### src/rtl/cpu_pkg.sv
`default_nettype none
// ============================================================================
// Module      : cpu_pkg
// Description : Shared types for the SM83 control unit: datapath strobe
//               encodings, sequencing step and the decoded control word,
//               plus opcode-class helpers.
// Revision    : 1.0 - initial release
// ============================================================================
package cpu_pkg;

    typedef enum logic {
        PcNextSame = 1'b0,
        PcNextInc  = 1'b1
    } pc_next_e;

    typedef enum logic [1:0] {
        RegSelA        = 2'd0,
        RegSelReg8Src  = 2'd1,   // opcode[2:0]
        RegSelReg8Dest = 2'd2    // opcode[5:3]
    } reg_sel_e;

    typedef enum logic {
        RegInputAlu = 1'b0,
        RegInputMem = 1'b1
    } reg_input_e;

    typedef enum logic [1:0] {
        StepExec0  = 2'd0,
        StepExec1  = 2'd1,
        StepHalted = 2'd2
    } step_e;

    typedef struct packed {
        pc_next_e   pc_next;
        logic       inst_load;
        reg_sel_e   reg_read1_sel;
        reg_sel_e   reg_read2_sel;
        reg_sel_e   reg_write_sel;
        logic       reg_write_enable;
        reg_input_e reg_write_input;
        logic       mem_enable;
        logic       mem_write;
    } ctrl_t;

    localparam ctrl_t C_CTRL_IDLE = '{
        pc_next:          PcNextSame,
        inst_load:        1'b0,
        reg_read1_sel:    RegSelA,
        reg_read2_sel:    RegSelA,
        reg_write_sel:    RegSelA,
        reg_write_enable: 1'b0,
        reg_write_input:  RegInputAlu,
        mem_enable:       1'b0,
        mem_write:        1'b0
    };

    localparam logic [7:0] C_OP_HALT = 8'h76;
    localparam logic [2:0] C_REG_HL  = 3'd6;   // (HL) memory operand slot

    // LD r,n : 00 rrr 110 with rrr != (HL)
    function automatic logic is_ld_imm(input logic [7:0] op);
        return (op[7:6] == 2'b00) && (op[2:0] == C_REG_HL) && (op[5:3] != C_REG_HL);
    endfunction

    // LD r,r' : 01 ddd sss, neither operand (HL); this also excludes HALT
    function automatic logic is_ld_rr(input logic [7:0] op);
        return (op[7:6] == 2'b01) && (op[2:0] != C_REG_HL) && (op[5:3] != C_REG_HL);
    endfunction

    // ALU A,r : 10 ooo sss with sss != (HL)
    function automatic logic is_alu_r(input logic [7:0] op);
        return (op[7:6] == 2'b10) && (op[2:0] != C_REG_HL);
    endfunction

endpackage : cpu_pkg
`default_nettype wire

### src/rtl/cpu_decode.sv
`default_nettype none
// ============================================================================
// Module      : cpu_decode
// Description : Combinational (opcode, step) -> control word decoder. Also
//               reports whether this M-cycle fetches the next opcode and
//               which step follows when it does not.
// Revision    : 1.0 - initial release
// ============================================================================
module cpu_decode
    import cpu_pkg::*;
(
    input  logic [7:0] i_opcode,
    input  step_e      i_step,
    output ctrl_t      o_ctrl,
    output logic       o_fetch,
    output step_e      o_step_next
);

    // Decode the control word; the fetch M-cycle also carries write-back
    // of the instruction it retires.
    always_comb begin
        o_ctrl      = C_CTRL_IDLE;
        o_fetch     = 1'b0;
        o_step_next = i_step;
        case (i_step)
            StepExec0: begin
                if (i_opcode == C_OP_HALT) begin
                    o_step_next = StepHalted;
                end else if (is_ld_imm(i_opcode)) begin
                    // Read the immediate byte straight into the destination.
                    o_ctrl.pc_next          = PcNextInc;
                    o_ctrl.mem_enable       = 1'b1;
                    o_ctrl.reg_write_sel    = RegSelReg8Dest;
                    o_ctrl.reg_write_input  = RegInputMem;
                    o_ctrl.reg_write_enable = 1'b1;
                    o_step_next             = StepExec1;
                end else begin
                    o_ctrl.pc_next    = PcNextInc;
                    o_ctrl.inst_load  = 1'b1;
                    o_ctrl.mem_enable = 1'b1;
                    o_fetch           = 1'b1;
                    o_step_next       = StepExec0;
                    if (is_ld_rr(i_opcode)) begin
                        o_ctrl.reg_read2_sel    = RegSelReg8Src;
                        o_ctrl.reg_write_sel    = RegSelReg8Dest;
                        o_ctrl.reg_write_enable = 1'b1;
                    end else if (is_alu_r(i_opcode)) begin
                        o_ctrl.reg_read1_sel    = RegSelA;
                        o_ctrl.reg_read2_sel    = RegSelReg8Src;
                        o_ctrl.reg_write_sel    = RegSelA;
                        o_ctrl.reg_write_enable = 1'b1;
                    end
                end
            end
            StepHalted: begin
                o_step_next = StepHalted;
            end
            default: begin
                // Exec1 (and any illegal encoding) is a plain fetch.
                o_ctrl.pc_next    = PcNextInc;
                o_ctrl.inst_load  = 1'b1;
                o_ctrl.mem_enable = 1'b1;
                o_fetch           = 1'b1;
                o_step_next       = StepExec0;
            end
        endcase
    end

endmodule : cpu_decode
`default_nettype wire

### src/rtl/cpu_control.sv
`default_nettype none
// ============================================================================
// Module      : cpu_control
// Description : SM83 control unit. Holds the opcode and step registers,
//               advances them at the end of each M-cycle (t_cycle == 3) and
//               presents the decoded datapath strobes for the whole M-cycle.
// Revision    : 1.0 - initial release
// ============================================================================
module cpu_control
    import cpu_pkg::*;
(
    input  logic       clk,
    input  logic       reset,
    input  logic [1:0] t_cycle,
    input  logic [7:0] mem_data_in,
    output pc_next_e   pc_next,
    output logic       inst_load,
    output reg_sel_e   reg_read1_sel,
    output reg_sel_e   reg_read2_sel,
    output reg_sel_e   reg_write_sel,
    output logic       reg_write_enable,
    output reg_input_e reg_write_input,
    output logic       mem_enable,
    output logic       mem_write
);

    logic [7:0] r_opcode;
    step_e      r_step;
    ctrl_t      w_ctrl;
    logic       w_fetch;
    step_e      w_step_next;

    cpu_decode u_decode (
        .i_opcode    (r_opcode),
        .i_step      (r_step),
        .o_ctrl      (w_ctrl),
        .o_fetch     (w_fetch),
        .o_step_next (w_step_next)
    );

    // State advances only on the final T-cycle; a fetch latches the new opcode.
    always_ff @(posedge clk or negedge reset) begin
        if (!reset) begin
            r_opcode <= 8'h00;
            r_step   <= StepExec0;
        end else if (t_cycle == 2'd3) begin
            if (w_fetch) begin
                r_opcode <= mem_data_in;
                r_step   <= StepExec0;
            end else begin
                r_step   <= w_step_next;
            end
        end
    end

    assign pc_next          = w_ctrl.pc_next;
    assign inst_load        = w_ctrl.inst_load;
    assign reg_read1_sel    = w_ctrl.reg_read1_sel;
    assign reg_read2_sel    = w_ctrl.reg_read2_sel;
    assign reg_write_sel    = w_ctrl.reg_write_sel;
    assign reg_write_enable = w_ctrl.reg_write_enable;
    assign reg_write_input  = w_ctrl.reg_write_input;
    assign mem_enable       = w_ctrl.mem_enable;
    assign mem_write        = w_ctrl.mem_write;

endmodule : cpu_control
`default_nettype wire

### config.mk
export PLATFORM = asap7
export DESIGN_NAME = cpu_control
export DESIGN_NICKNAME = d
export VERILOG_FILES = /design/src/rtl/cpu_pkg.sv /design/src/rtl/cpu_decode.sv /design/src/rtl/cpu_control.sv
export SDC_FILE = /design/constraint.sdc
export NUM_CORES = 1
export LEC_CHECK = 0
export BUFFER_PORTS_ARGS = -buffer_cell BUFx2_ASAP7_75t_R
export CORE_ASPECT_RATIO = 0.75
export CORE_MARGIN = 1
export CORE_UTILIZATION = 35
export CORNER = BC
export CTS_CLUSTER_SIZE = 25
export DETAILED_ROUTE_END_ITERATION = 6
export GPL_TIMING_DRIVEN = 0
export HOLD_SLACK_MARGIN = 2.0
export PLACE_DENSITY = 0.59
export SETUP_SLACK_MARGIN = 20.0
export SYNTH_ARGS = -nofsm -noshare
export SYNTH_HDL_FRONTEND = slang
export SYNTH_HIERARCHICAL = 1
export SYNTH_MINIMUM_KEEP_SIZE = 0
export SYNTH_SLANG_ARGS = --single-unit
### constraint.sdc
# times in ps, capacitances in fF
create_clock -name clk -period 540 [get_ports clk]
set_input_delay 108 -clock clk [delete_from_list [all_inputs] [get_ports clk]]
set_output_delay 108 -clock clk [all_outputs]
set_load 0.5 [all_outputs]
# Word level (Yosys, flattened, before mapping)
# Cells that the tools add are included.
[op_classes]
n_reduce_logical = 8
n_mux = 17
n_eq_ne = 8
[ops]
columns = ["cell", "count"]
rows = [
  ["$mux 11", 1],
  ["$mux 5", 2],
  ["$eq 8x7->1 const B", 1],
  ["$mux 8", 1],
  ["$pmux 2 s2", 2],
  ["$eq 2x2->1 const B", 3],
  ["$mux 2", 3],
  ["$ne 3x3->1 const B", 2],
  ["$logic_and 1x1->1", 5],
  ["$logic_not 2->1", 2],
  ["$mux 1", 4],
  ["$mux 4", 1],
  ["$pmux 1 s2", 2],
  ["$eq 3x3->1 const B", 1],
  ["$mux 3", 1],
  ["$eq 2x1->1 const B", 1],
  ["$reduce_and 2->1", 1],
]
[word_totals]
reg_bits = 10

# Depth between registers and ports, before layout
# Gate-level depths: netlist of the first run.
[depth]
word_depth = 7
mapped_depth = 8
ltp_nobuf = 7

# Hierarchy
# The synthesis of the first run kept the hierarchy.
[by_module_without_submodules]
columns = ["module", "cells_each", "instances", "area_each_um2"]
rows = [
  ["cpu_control", 47, 1, 7.523],
  ["cpu_decode", 34, 1, 3.280],
]

# Worst setup path after synthesis of the first run
# No wires, ideal clock.
[synth_path]
kind = "reg2out"
start = "reg r_opcode[3]"
end = "out inst_load"
required_ps = 432.0
arrival_ps = 128.0
setup_slack_ps = 304.0
path_stages_with_launch = 7
path_cell_list = "DFFASRHQNx1 > INVx1 > INVx2 > NAND3x2 > XNOR2x2 > OA21x2 > BUFx2"
[synth_via]
elab_chain_cells = 5
word_cells_on_any_way = 6
cone_classes = "eq/ne (2); mux (3); reduce/logical (1)"
[synth_rtl]
columns = ["item", "line_no", "text"]
rows = [
  ["from (decl)", "cpu_control.sv:27", "logic [7:0] r_opcode;"],
  ["from (signal assigned)", "cpu_control.sv:48", "r_opcode <= mem_data_in;"],
  ["$ne 3x3->1", "cpu_pkg.sv:62", "return (op[7:6] == 2'b00) && (op[2:0] == C_REG_HL) && (op[5:3] != C_REG_HL);"],
  ["$logic_and 1x1->1", "cpu_pkg.sv:62", ""],
  ["$mux 5", "cpu_decode.sv:29", "end else if (is_ld_imm(i_opcode)) begin"],
  ["$mux 11 *", "cpu_decode.sv:27", "if (i_opcode == C_OP_HALT) begin"],
  ["$pmux 2 s2 *", "cpu_decode.sv:25", "case (i_step)"],
  ["to (decl)", "cpu_control.sv:17", "output logic inst_load,"],
]
# Every way passes the cells marked *; elsewhere a longest branch is shown, timed or not.

# Final worst setup path of the first run
# Ends and elaborated chain as after synthesis.

==> impl_metrics.env, run 1 <==
export IMPL_drive_gt1_share_pct=49.1
export IMPL_final_seq_area_um2=3.79
export IMPL_setup_worst_path_class="reg2out"
export IMPL_final_nets=129
export IMPL_yosysWarnings=33
export IMPL_synth_common_cells="13 x INVx1, 10 x DFFASRHQNx1, 9 x AND4x1"
export IMPL_fin_util_pct=48.1
export IMPL_reg2reg_slack_ps=347
export IMPL_die_area_um2=57.3
export IMPL_critPathRequiredTime_ps=432
export IMPL_vias=764
export IMPL_io_pins=24
export IMPL_rsz0062_at_grt="no"
export IMPL_finalPower_uw=92.0
export IMPL_rows=17
export IMPL_syn_inst=81
export IMPL_synth_distinct_cells=25
export IMPL_cts_resized_gates=0
export IMPL_skew_ps=1.66
export IMPL_dp_hpwl_um=158
export IMPL_start_util_pct=36.9
export IMPL_period_minus_slack_ps=287
export IMPL_status="completed"
export IMPL_clock_sinks=10
export IMPL_wl_per_cell_um=1.31
export IMPL_ys_seq_elements=10
export IMPL_setup_worst_path_start_class="flip-flop"
export IMPL_path_clk_slew_ps=15
export IMPL_syn_area_um2=10.8
export IMPL_tightest_slew_ps=41.2
export IMPL_yosysMostFrequentCell="INVx1"
export IMPL_clk_latency_ps=29
export IMPL_grt_start_max_net_pins=11
export IMPL_cts_hold_buf=0
export IMPL_cts_setup_buffers=0
export IMPL_wl_um=196
export IMPL_grt_pass1_vias=766
export IMPL_syn_avg_cell_area_um2=0.133
export IMPL_synthArstFlopShare_pct=100
export IMPL_tritoncts="built"
export IMPL_nFillCells=168
export IMPL_max_slew_margin_pct=87.1
export IMPL_fin_crit_sh_pct=53.1
export IMPL_grt_first_pass_wirelength_um=322
export IMPL_fin_setup_tns_ps=0
export IMPL_routed_via_density=5.09
export IMPL_gp_congestion=0.488
export IMPL_cts_made_buffers=3
export IMPL_synth_top_area_share_pct=35.1
export IMPL_p_leak_nw=7.80
export IMPL_hp_class="reg2reg"
export IMPL_die_h_um=6.81
export IMPL_syn_to_final_growth_pct=30.2
export IMPL_multiInputGateArea_um2=5.16
export IMPL_drv_slew=0
export IMPL_first_pass_iters=3
export IMPL_cts_max_level=1
export IMPL_ir_drop_uv=1430
export IMPL_antenna_left=0
export IMPL_synthTopCellsByArea="DFFASRHQNx1 35%, AND4x1 8.5%, AO21x2 7.6%"
export IMPL_crit_fanout=4
export IMPL_clockRootBuffer="BUFx2"
export IMPL_grt_overflow=0
export IMPL_fmaxAchievable_ghz=3.49
export IMPL_die_x_um=8.42
export IMPL_worstPathArrival_ps=179
export IMPL_yosysTopAreaCell="DFFASRHQNx1"
export IMPL_drv_cap=0
export IMPL_drcViolationCount=0
export IMPL_synth_main_ff_cell="DFFASRHQNx1"
export IMPL_clk_path_buf_depth=2
export IMPL_insertedDiodeCount=0
export IMPL_drt_iter0_markers=13
export IMPL_hold_violations=0
export IMPL_port_buffers=18
export IMPL_endpoint_kind="output pin"
export IMPL_core_um2=29.2
export IMPL_ys_seq_area_share_pct=35.1
export IMPL_setup_violations=0
export IMPL_p_per_area_nw_per_um2=6540
export IMPL_gr_usage_all_layers_pct=4.70
registers in the layout, summed over array words and instances (netlist names):
register  flops
r_opcode      8
r_step        2
report_power, final:
group / leakage [nW] / internal (mW) / switching (mW)
clock network: 0.283 / 0.0157 / 0.00994
registers: 1.11 / 0.0272 / 0.00130
logic: 6.40 / 0.0191 / 0.0187
total: 7.80 / 0.0621 / 0.0299
worst max-delay path, stage by stage, from the launching register on:
cell and delay (ps):
DFFASRHQNx1 40, INVx1 12, INVx2 10, NAND3x2 16, XNOR2x2 26, OA21x2 18
BUFx2 14, BUFx2 12
final cells by class:
class                           instances  share of cell area [%]
Multi-Input combinational cell         42                    36.7
Sequential cell                        10                    26.9
Timing Repair Buffer                   18                    9.33
Buffer                                 11                    7.25
Tap cell                               34                    7.05
Inverter                               16                    5.28
Tie cell                               15                    4.66
Clock buffer                            4                    2.80
cell families after synthesis:
group	share of synthesized area [%]
compound gates	17.9
flops	35.1
simple gates	26.7
xor+xnor	3.10
buf+inv	16.3
other cells	0.810
per-stage QoR:
stage	cell area, um^2	setup slack, ps	hold slack (ps)	cells
finish	14.1	253	47.2	150
global route	14.1	245	49.5	150
CTS	14.1	252	47.4	150
detailed placement	13.7	287	47.3	146
global placement	13.7	287	47.2	146
floorplan	11.4	304	44.7	94
per-layer routing:
layer / wire (um) / global-route usage [%] / up-vias
M5: 7 / 1.47 / 0
M1: - / - / 313
M6: 0 / 0 / 0
M2: 77 / 9.93 / 405
M3: 88 / 8.83 / 34
M7: 0 / 0 / -
M4: 23 / 2.89 / 12
placed cells by master, fill, tap and decap left out, types with 2 or more instances in the layout:
master	instances
AO21x2	8
AND4x2	2
DFFASRHQNx1	10
BUFx6f	3
AND2x4	2
NAND3x2	2
AOI21x1	2
AND2x2	2
AO31x2	2
INVx2	3
TIELOx1	5
TIEHIx1	10
BUFx2	29
NAND2x1	3
AND4x1	9
AND3x1	2
INVx1	13
worst paths after layout:
check	end	cells past startpoint	from
worst min-delay path	r_step[1]	2	r_step[1]
min in group asynchronous	r_opcode[7]	1	reset
max in group asynchronous	r_opcode[6]	1	reset
worst max register to register	r_opcode[0]	8	r_opcode[3]
worst max-delay path	inst_load	7	r_opcode[3]
worst min register to register	r_step[1]	2	r_step[1]
No activity file was read; power rests on OpenSTA's default activity.
==> run 2: changes to the inputs <==
--- a/config.mk
+++ b/config.mk
@@ -14,7 +14,7 @@
 export DETAILED_ROUTE_END_ITERATION = 6
 export GPL_TIMING_DRIVEN = 0
 export HOLD_SLACK_MARGIN = 2.0
-export PLACE_DENSITY = 0.59
+export PLACE_DENSITY = 0.61
 export SETUP_SLACK_MARGIN = 20.0
 export SYNTH_ARGS = -nofsm -noshare
 export SYNTH_HDL_FRONTEND = slang
==> constraint.sdc (replaced) <==
# times in ps, capacitances in fF
create_clock -name clk -period 250 [get_ports clk]
set_input_delay 50 -clock clk [delete_from_list [all_inputs] [get_ports clk]]
set_output_delay 50 -clock clk [all_outputs]
set_load 0.5 [all_outputs]
==> impl_metrics.env, run 2 (synthesis gave the netlist of run 1 again) <==
export IMPL_dp_hpwl_um=162
export IMPL_final_cell_mix="29 x BUFx2, 11 x INVx1, 10 x DFFASRHQNx1, 10 x TIEHIx1, 9 x AND4x1"
export IMPL_rows=17
export IMPL_final_nets=130
export IMPL_fin_setup_tns_ps=0
export IMPL_nFillCells=167
export IMPL_io_pins=24
export IMPL_hold_violations=0
export IMPL_max_slew_margin_pct=87.9
export IMPL_setup_violations=0
export IMPL_clk_latency_ps=29
export IMPL_grt_first_pass_wirelength_um=329
export IMPL_grt_pass1_vias=766
export IMPL_die_area_um2=57.3
export IMPL_hp_class="in2async"
export IMPL_status="completed"
export IMPL_skew_ps=1.42
export IMPL_clock_sinks=10
export IMPL_start_util_pct=36.9
export IMPL_grt_overflow=0
export IMPL_path_clk_slew_ps=14
export IMPL_ir_drop_uv=3360
export IMPL_setup_worst_path_class="reg2out"
export IMPL_die_h_um=6.81
export IMPL_regMostFlops="r_opcode"
export IMPL_core_um2=29.2
export IMPL_setup_worst_path_start_class="flip-flop"
export IMPL_insertedDiodeCount=0
export IMPL_die_x_um=8.42
export IMPL_critPathRequiredTime_ps=200
export IMPL_wl_per_cell_um=1.30
export IMPL_clk_path_buf_depth=2
export IMPL_dpl_cell_count=146
export IMPL_crit_fanout=3
export IMPL_drv_slew=0
export IMPL_rsz0062_at_grt="yes"
export IMPL_mostFrequentLayoutCell="BUFx2"
export IMPL_cts_hold_buf=0
export IMPL_tritoncts="built"
export IMPL_period_minus_slack_ps=224
export IMPL_gr_usage_all_layers_pct=4.85
export IMPL_largest_reg_flops=8
export IMPL_drt_iter0_markers=7
export IMPL_cts_made_buffers=3
export IMPL_drive_gt1_share_pct=51.3
export IMPL_wl_um=197
export IMPL_endpoint_kind="output pin"
export IMPL_gp_congestion=0.488
export IMPL_drv_cap=0
export IMPL_grt_start_max_net_pins=11
export IMPL_routed_via_density=5.16
export IMPL_vias=779
export IMPL_p_leak_nw=7.95
export IMPL_port_buffers=18
export IMPL_fin_crit_sh_pct=89.5
export IMPL_fmaxAchievable_ghz=4.47
export IMPL_hold_slack_ps=19.9
export IMPL_tightest_slew_ps=38.7
export IMPL_drcViolationCount=0
export IMPL_syn_to_final_growth_pct=31.3
export IMPL_p_per_area_nw_per_um2=14100
export IMPL_worstPathArrival_ps=174
export IMPL_top_regs="r_opcode x8, r_step x2"
export IMPL_cts_max_level=1
export IMPL_antenna_left=0
export IMPL_finalPower_uw=200
export IMPL_final_cells=151
export IMPL_first_pass_iters=4
export IMPL_clockRootBuffer="BUFx2"
-- run 2: cell type report --
class	count	area, um^2	share of cell area, %
Timing Repair Buffer	19	1.40	9.87
Multi-Input combinational cell	42	5.16	36.4
Tie cell	15	0.656	4.62
Clock buffer	4	0.394	2.77
Tap cell	34	0.991	6.99
Sequential cell	10	3.79	26.7
Inverter	16	0.773	5.45
Buffer	11	1.02	7.19
-- run 2: metal layers --
layer / track usage [%] / routed length [um]
M2: 10.5 / 81
M3: 8.77 / 91
M4: 3.19 / 18
M5: 1.47 / 6
M6: 0 / 0
M7: 0 / 0
-- run 2: final timing paths --
path	start	end	slack (ps)	depth (start not counted)
min in group clk	mem_data_in[3]	r_opcode[3]	43	3
hold / removal	reset	r_opcode[7]	20	1
setup reg to reg	r_opcode[5]	r_opcode[7]	60	7
setup / recovery	r_opcode[5]	inst_load	26	6
max in group asynchronous	reset	r_opcode[0]	220	1
hold reg to reg	r_step[0]	r_step[0]	47	2
-- run 2: power by group --
group / internal [mW] / switching [mW] / total (mW)
Sequential: 0.0589 / 0.00349 / 0.0623
Combinational: 0.0424 / 0.0407 / 0.0831
Clock: 0.0339 / 0.0205 / 0.0544
-- run 2: timing repair --
action	CTS	global route
endpoints found under the setup margin	0	2
setup buffers	0	1
resized for setup	0	2
hold endpoints to repair	0	0
-- run 2: through the flow --
stage	util (%)	setup slack [ps]	cell area [um^2]
after global routing	48.5	19.6	14.2
after global placement	46.8	55.2	13.7
after floorplan	-	71.1	11.4
final	48.5	26.4	14.2
after detailed placement	46.8	55.0	13.7
after CTS	48.1	21.0	14.1
-- run 2: critical path, stage by stage, from the launching register on --
cell	delay [ps]
DFFASRHQNx1	40
INVx1	15
NAND3x2	18
XNOR2x2	27
OA21x2	19
BUFx2	14
BUFx2	12
==> run 3: changes to the inputs <==
--- a/config.mk
+++ b/config.mk
@@ -5,16 +5,16 @@
 export SDC_FILE = /design/constraint.sdc
 export NUM_CORES = 1
 export LEC_CHECK = 0
-export BUFFER_PORTS_ARGS = -buffer_cell BUFx2_ASAP7_75t_R
 export CORE_ASPECT_RATIO = 0.75
 export CORE_MARGIN = 1
 export CORE_UTILIZATION = 35
 export CORNER = BC
 export CTS_CLUSTER_SIZE = 25
 export DETAILED_ROUTE_END_ITERATION = 6
+export DONT_BUFFER_PORTS = 1
 export GPL_TIMING_DRIVEN = 0
 export HOLD_SLACK_MARGIN = 2.0
-export PLACE_DENSITY = 0.61
+export PLACE_DENSITY = 0.51
 export SETUP_SLACK_MARGIN = 20.0
 export SYNTH_ARGS = -nofsm -noshare
 export SYNTH_HDL_FRONTEND = slang
==> constraint.sdc (replaced) <==
# times in ps, capacitances in fF
create_clock -name clk -period 210 [get_ports clk]
set_input_delay 42 -clock clk [delete_from_list [all_inputs] [get_ports clk]]
set_output_delay 42 -clock clk [all_outputs]
set_load 0.5 [all_outputs]
==> impl_metrics.env, run 3 (synthesis gave the netlist of run 1 again) <==
export IMPL_status="completed"
export IMPL_switching_share_pct=34.4
export IMPL_max_slew_margin_pct=87.2
export IMPL_routed_via_density=5.49
export IMPL_hold_slack_ps=12.3
export IMPL_fin_ws_ps=8.36
export IMPL_tightest_slew_ps=41.0
export IMPL_dpl_cell_count=128
export IMPL_tritoncts="built"
export IMPL_port_buffers=0
export IMPL_hp_class="in2async"
export IMPL_path_clk_slew_ps=13
export IMPL_fin_crit_sh_pct=96.0
export IMPL_wl_um=202
export IMPL_power_frac_comb_pct=44.8
export IMPL_fin_util_pct=45.6
export IMPL_regMostFlops="r_opcode"
export IMPL_die_area_um2=57.3
export IMPL_p_per_area_nw_per_um2=15600
export IMPL_first_pass_iters=3
export IMPL_design_area_um2=13.3
export IMPL_gp_congestion=0.492
export IMPL_grt_first_pass_wirelength_um=316
export IMPL_core_um2=29.2
export IMPL_fin_setup_tns_ps=0
export IMPL_dp_hpwl_um=154
export IMPL_drt_iter0_markers=6
export IMPL_skew_ps=1.40
export IMPL_worstPathArrival_ps=160
export IMPL_grt_start_max_net_pins=11
export IMPL_largest_reg_flops=8
export IMPL_p_leak_nw=7.60
export IMPL_antenna_left=0
export IMPL_hold_violations=0
export IMPL_clk_latency_ps=28
export IMPL_grt_pass1_vias=704
export IMPL_die_h_um=6.81
export IMPL_syn_to_final_growth_pct=23.5
export IMPL_rsz0062_at_grt="yes"
export IMPL_rows=17
export IMPL_drv_slew=0
export IMPL_wl_m2_um=83
export IMPL_setup_violations=0
export IMPL_clk_path_buf_depth=2
export IMPL_period_minus_slack_ps=202
export IMPL_final_nets=119
export IMPL_drcViolationCount=0
export IMPL_insertedDiodeCount=0
export IMPL_crit_fanout=2
export IMPL_io_pins=24
export IMPL_routed_wl_m3_um=83
export IMPL_critPathRequiredTime_ps=168
export IMPL_setup_worst_path_start_class="flip-flop"
export IMPL_endpoint_kind="output pin"
export IMPL_fmaxAchievable_ghz=4.96
export IMPL_final_cell_mix="11 x INVx1, 10 x BUFx2, 10 x DFFASRHQNx1, 10 x TIEHIx1"
export IMPL_mostFrequentLayoutCell="INVx1"
export IMPL_p_clk_share_pct=19.8
export IMPL_place_ws_ps=20.5
export IMPL_seqPwrFrac_pct=35.5
export IMPL_clockRootBuffer="BUFx2"
export IMPL_start_util_pct=36.9
export IMPL_drive_gt1_share_pct=45.7
export IMPL_cts_made_buffers=3
export IMPL_cts_max_level=1
export IMPL_setup_worst_path_class="reg2out"
export IMPL_wl_per_cell_um=1.45
export IMPL_vias=763
export IMPL_top_regs="r_opcode x8, r_step x2"
export IMPL_grt_overflow=0
export IMPL_finalPower_uw=208
export IMPL_power_switching_uw=71.7
export IMPL_die_x_um=8.42
export IMPL_placed_area_um2=12.4
export IMPL_final_cells=139
export IMPL_gr_usage_all_layers_pct=4.75
export IMPL_clock_sinks=10
export IMPL_cellInternalPower_uw=136
export IMPL_ir_drop_uv=3530
export IMPL_drv_cap=0
export IMPL_m4_length_um=18
run 3: final cells by class:
| class | count | area, um^2 |
|---|---|---|
| sequential | 10 | 3.79 |
| clock buffer | 3 | 0.219 |
| tap | 34 | 0.991 |
| fill | 170 | 15.9 |
| inverter | 16 | 0.787 |
| timing repair buffer | 8 | 0.685 |
| buffer | 11 | 1.05 |
| multi-input combinational | 42 | 5.16 |
| tie | 15 | 0.656 |
run 3: layer usage:
metal / part of all wire (%) / track usage [%] / vias to the layer above
M5: 7.9 / 2.45 / 0
M7: 0 / 0 / -
M2: 41 / 10.3 / 416
M6: 0 / 0 / 0
M1: - / - / 292
M4: 8.9 / 2.81 / 16
M3: 41 / 8.11 / 39
run 3: what timing repair did:
| action | in CTS | in global routing |
|---|---|---|
| cloned | 1 | 0 |
| setup buffers | 5 | 1 |
| hold buffers | 1 | 0 |
| pin swaps | 12 | 6 |
| endpoints found under the setup margin | 10 | 17 |
| endpoints found under the hold margin | 10 | 0 |
| resized for setup | 3 | 3 |
run 3: worst paths after layout:
check | depth (start not counted) | from | endpoint | slack [ps]
worst max-delay path | 6 | r_opcode[3] | inst_load | 8
worst min-delay path | 1 | reset | r_opcode[2] | 12
worst max register to register | 9 | r_opcode[3] | r_opcode[5] | 11
worst min register to register | 2 | r_step[0] | r_step[0] | 48
max in group asynchronous | 1 | reset | r_opcode[5] | 187
min in group clk | 2 | mem_data_in[4] | r_opcode[4] | 23
run 3: power groups by stage:
| stage | Combinational (mW) | Sequential, mW | Clock (mW) |
|---|---|---|---|
| 3_5_place_dp | 0.0818 | 0.0748 | 0 |
| 6_report | 0.0932 | 0.0738 | 0.0412 |
| 2_1_floorplan | 0.0760 | 0.0744 | 0 |
| 5_1_grt | 0.0973 | 0.0742 | 0.0453 |
| 3_3_place_gp | 0.0815 | 0.0747 | 0 |
| 4_1_cts | 0.0908 | 0.0739 | 0.0424 |
run 3: worst max-delay path, cell delays in order, from the launching register on:
cell and delay, ps:
DFFASRHQNx1 39, INVx1 12, INVx2 10, NAND3x2 14, XNOR2x2 26, OA21x2 18, BUFx3 12
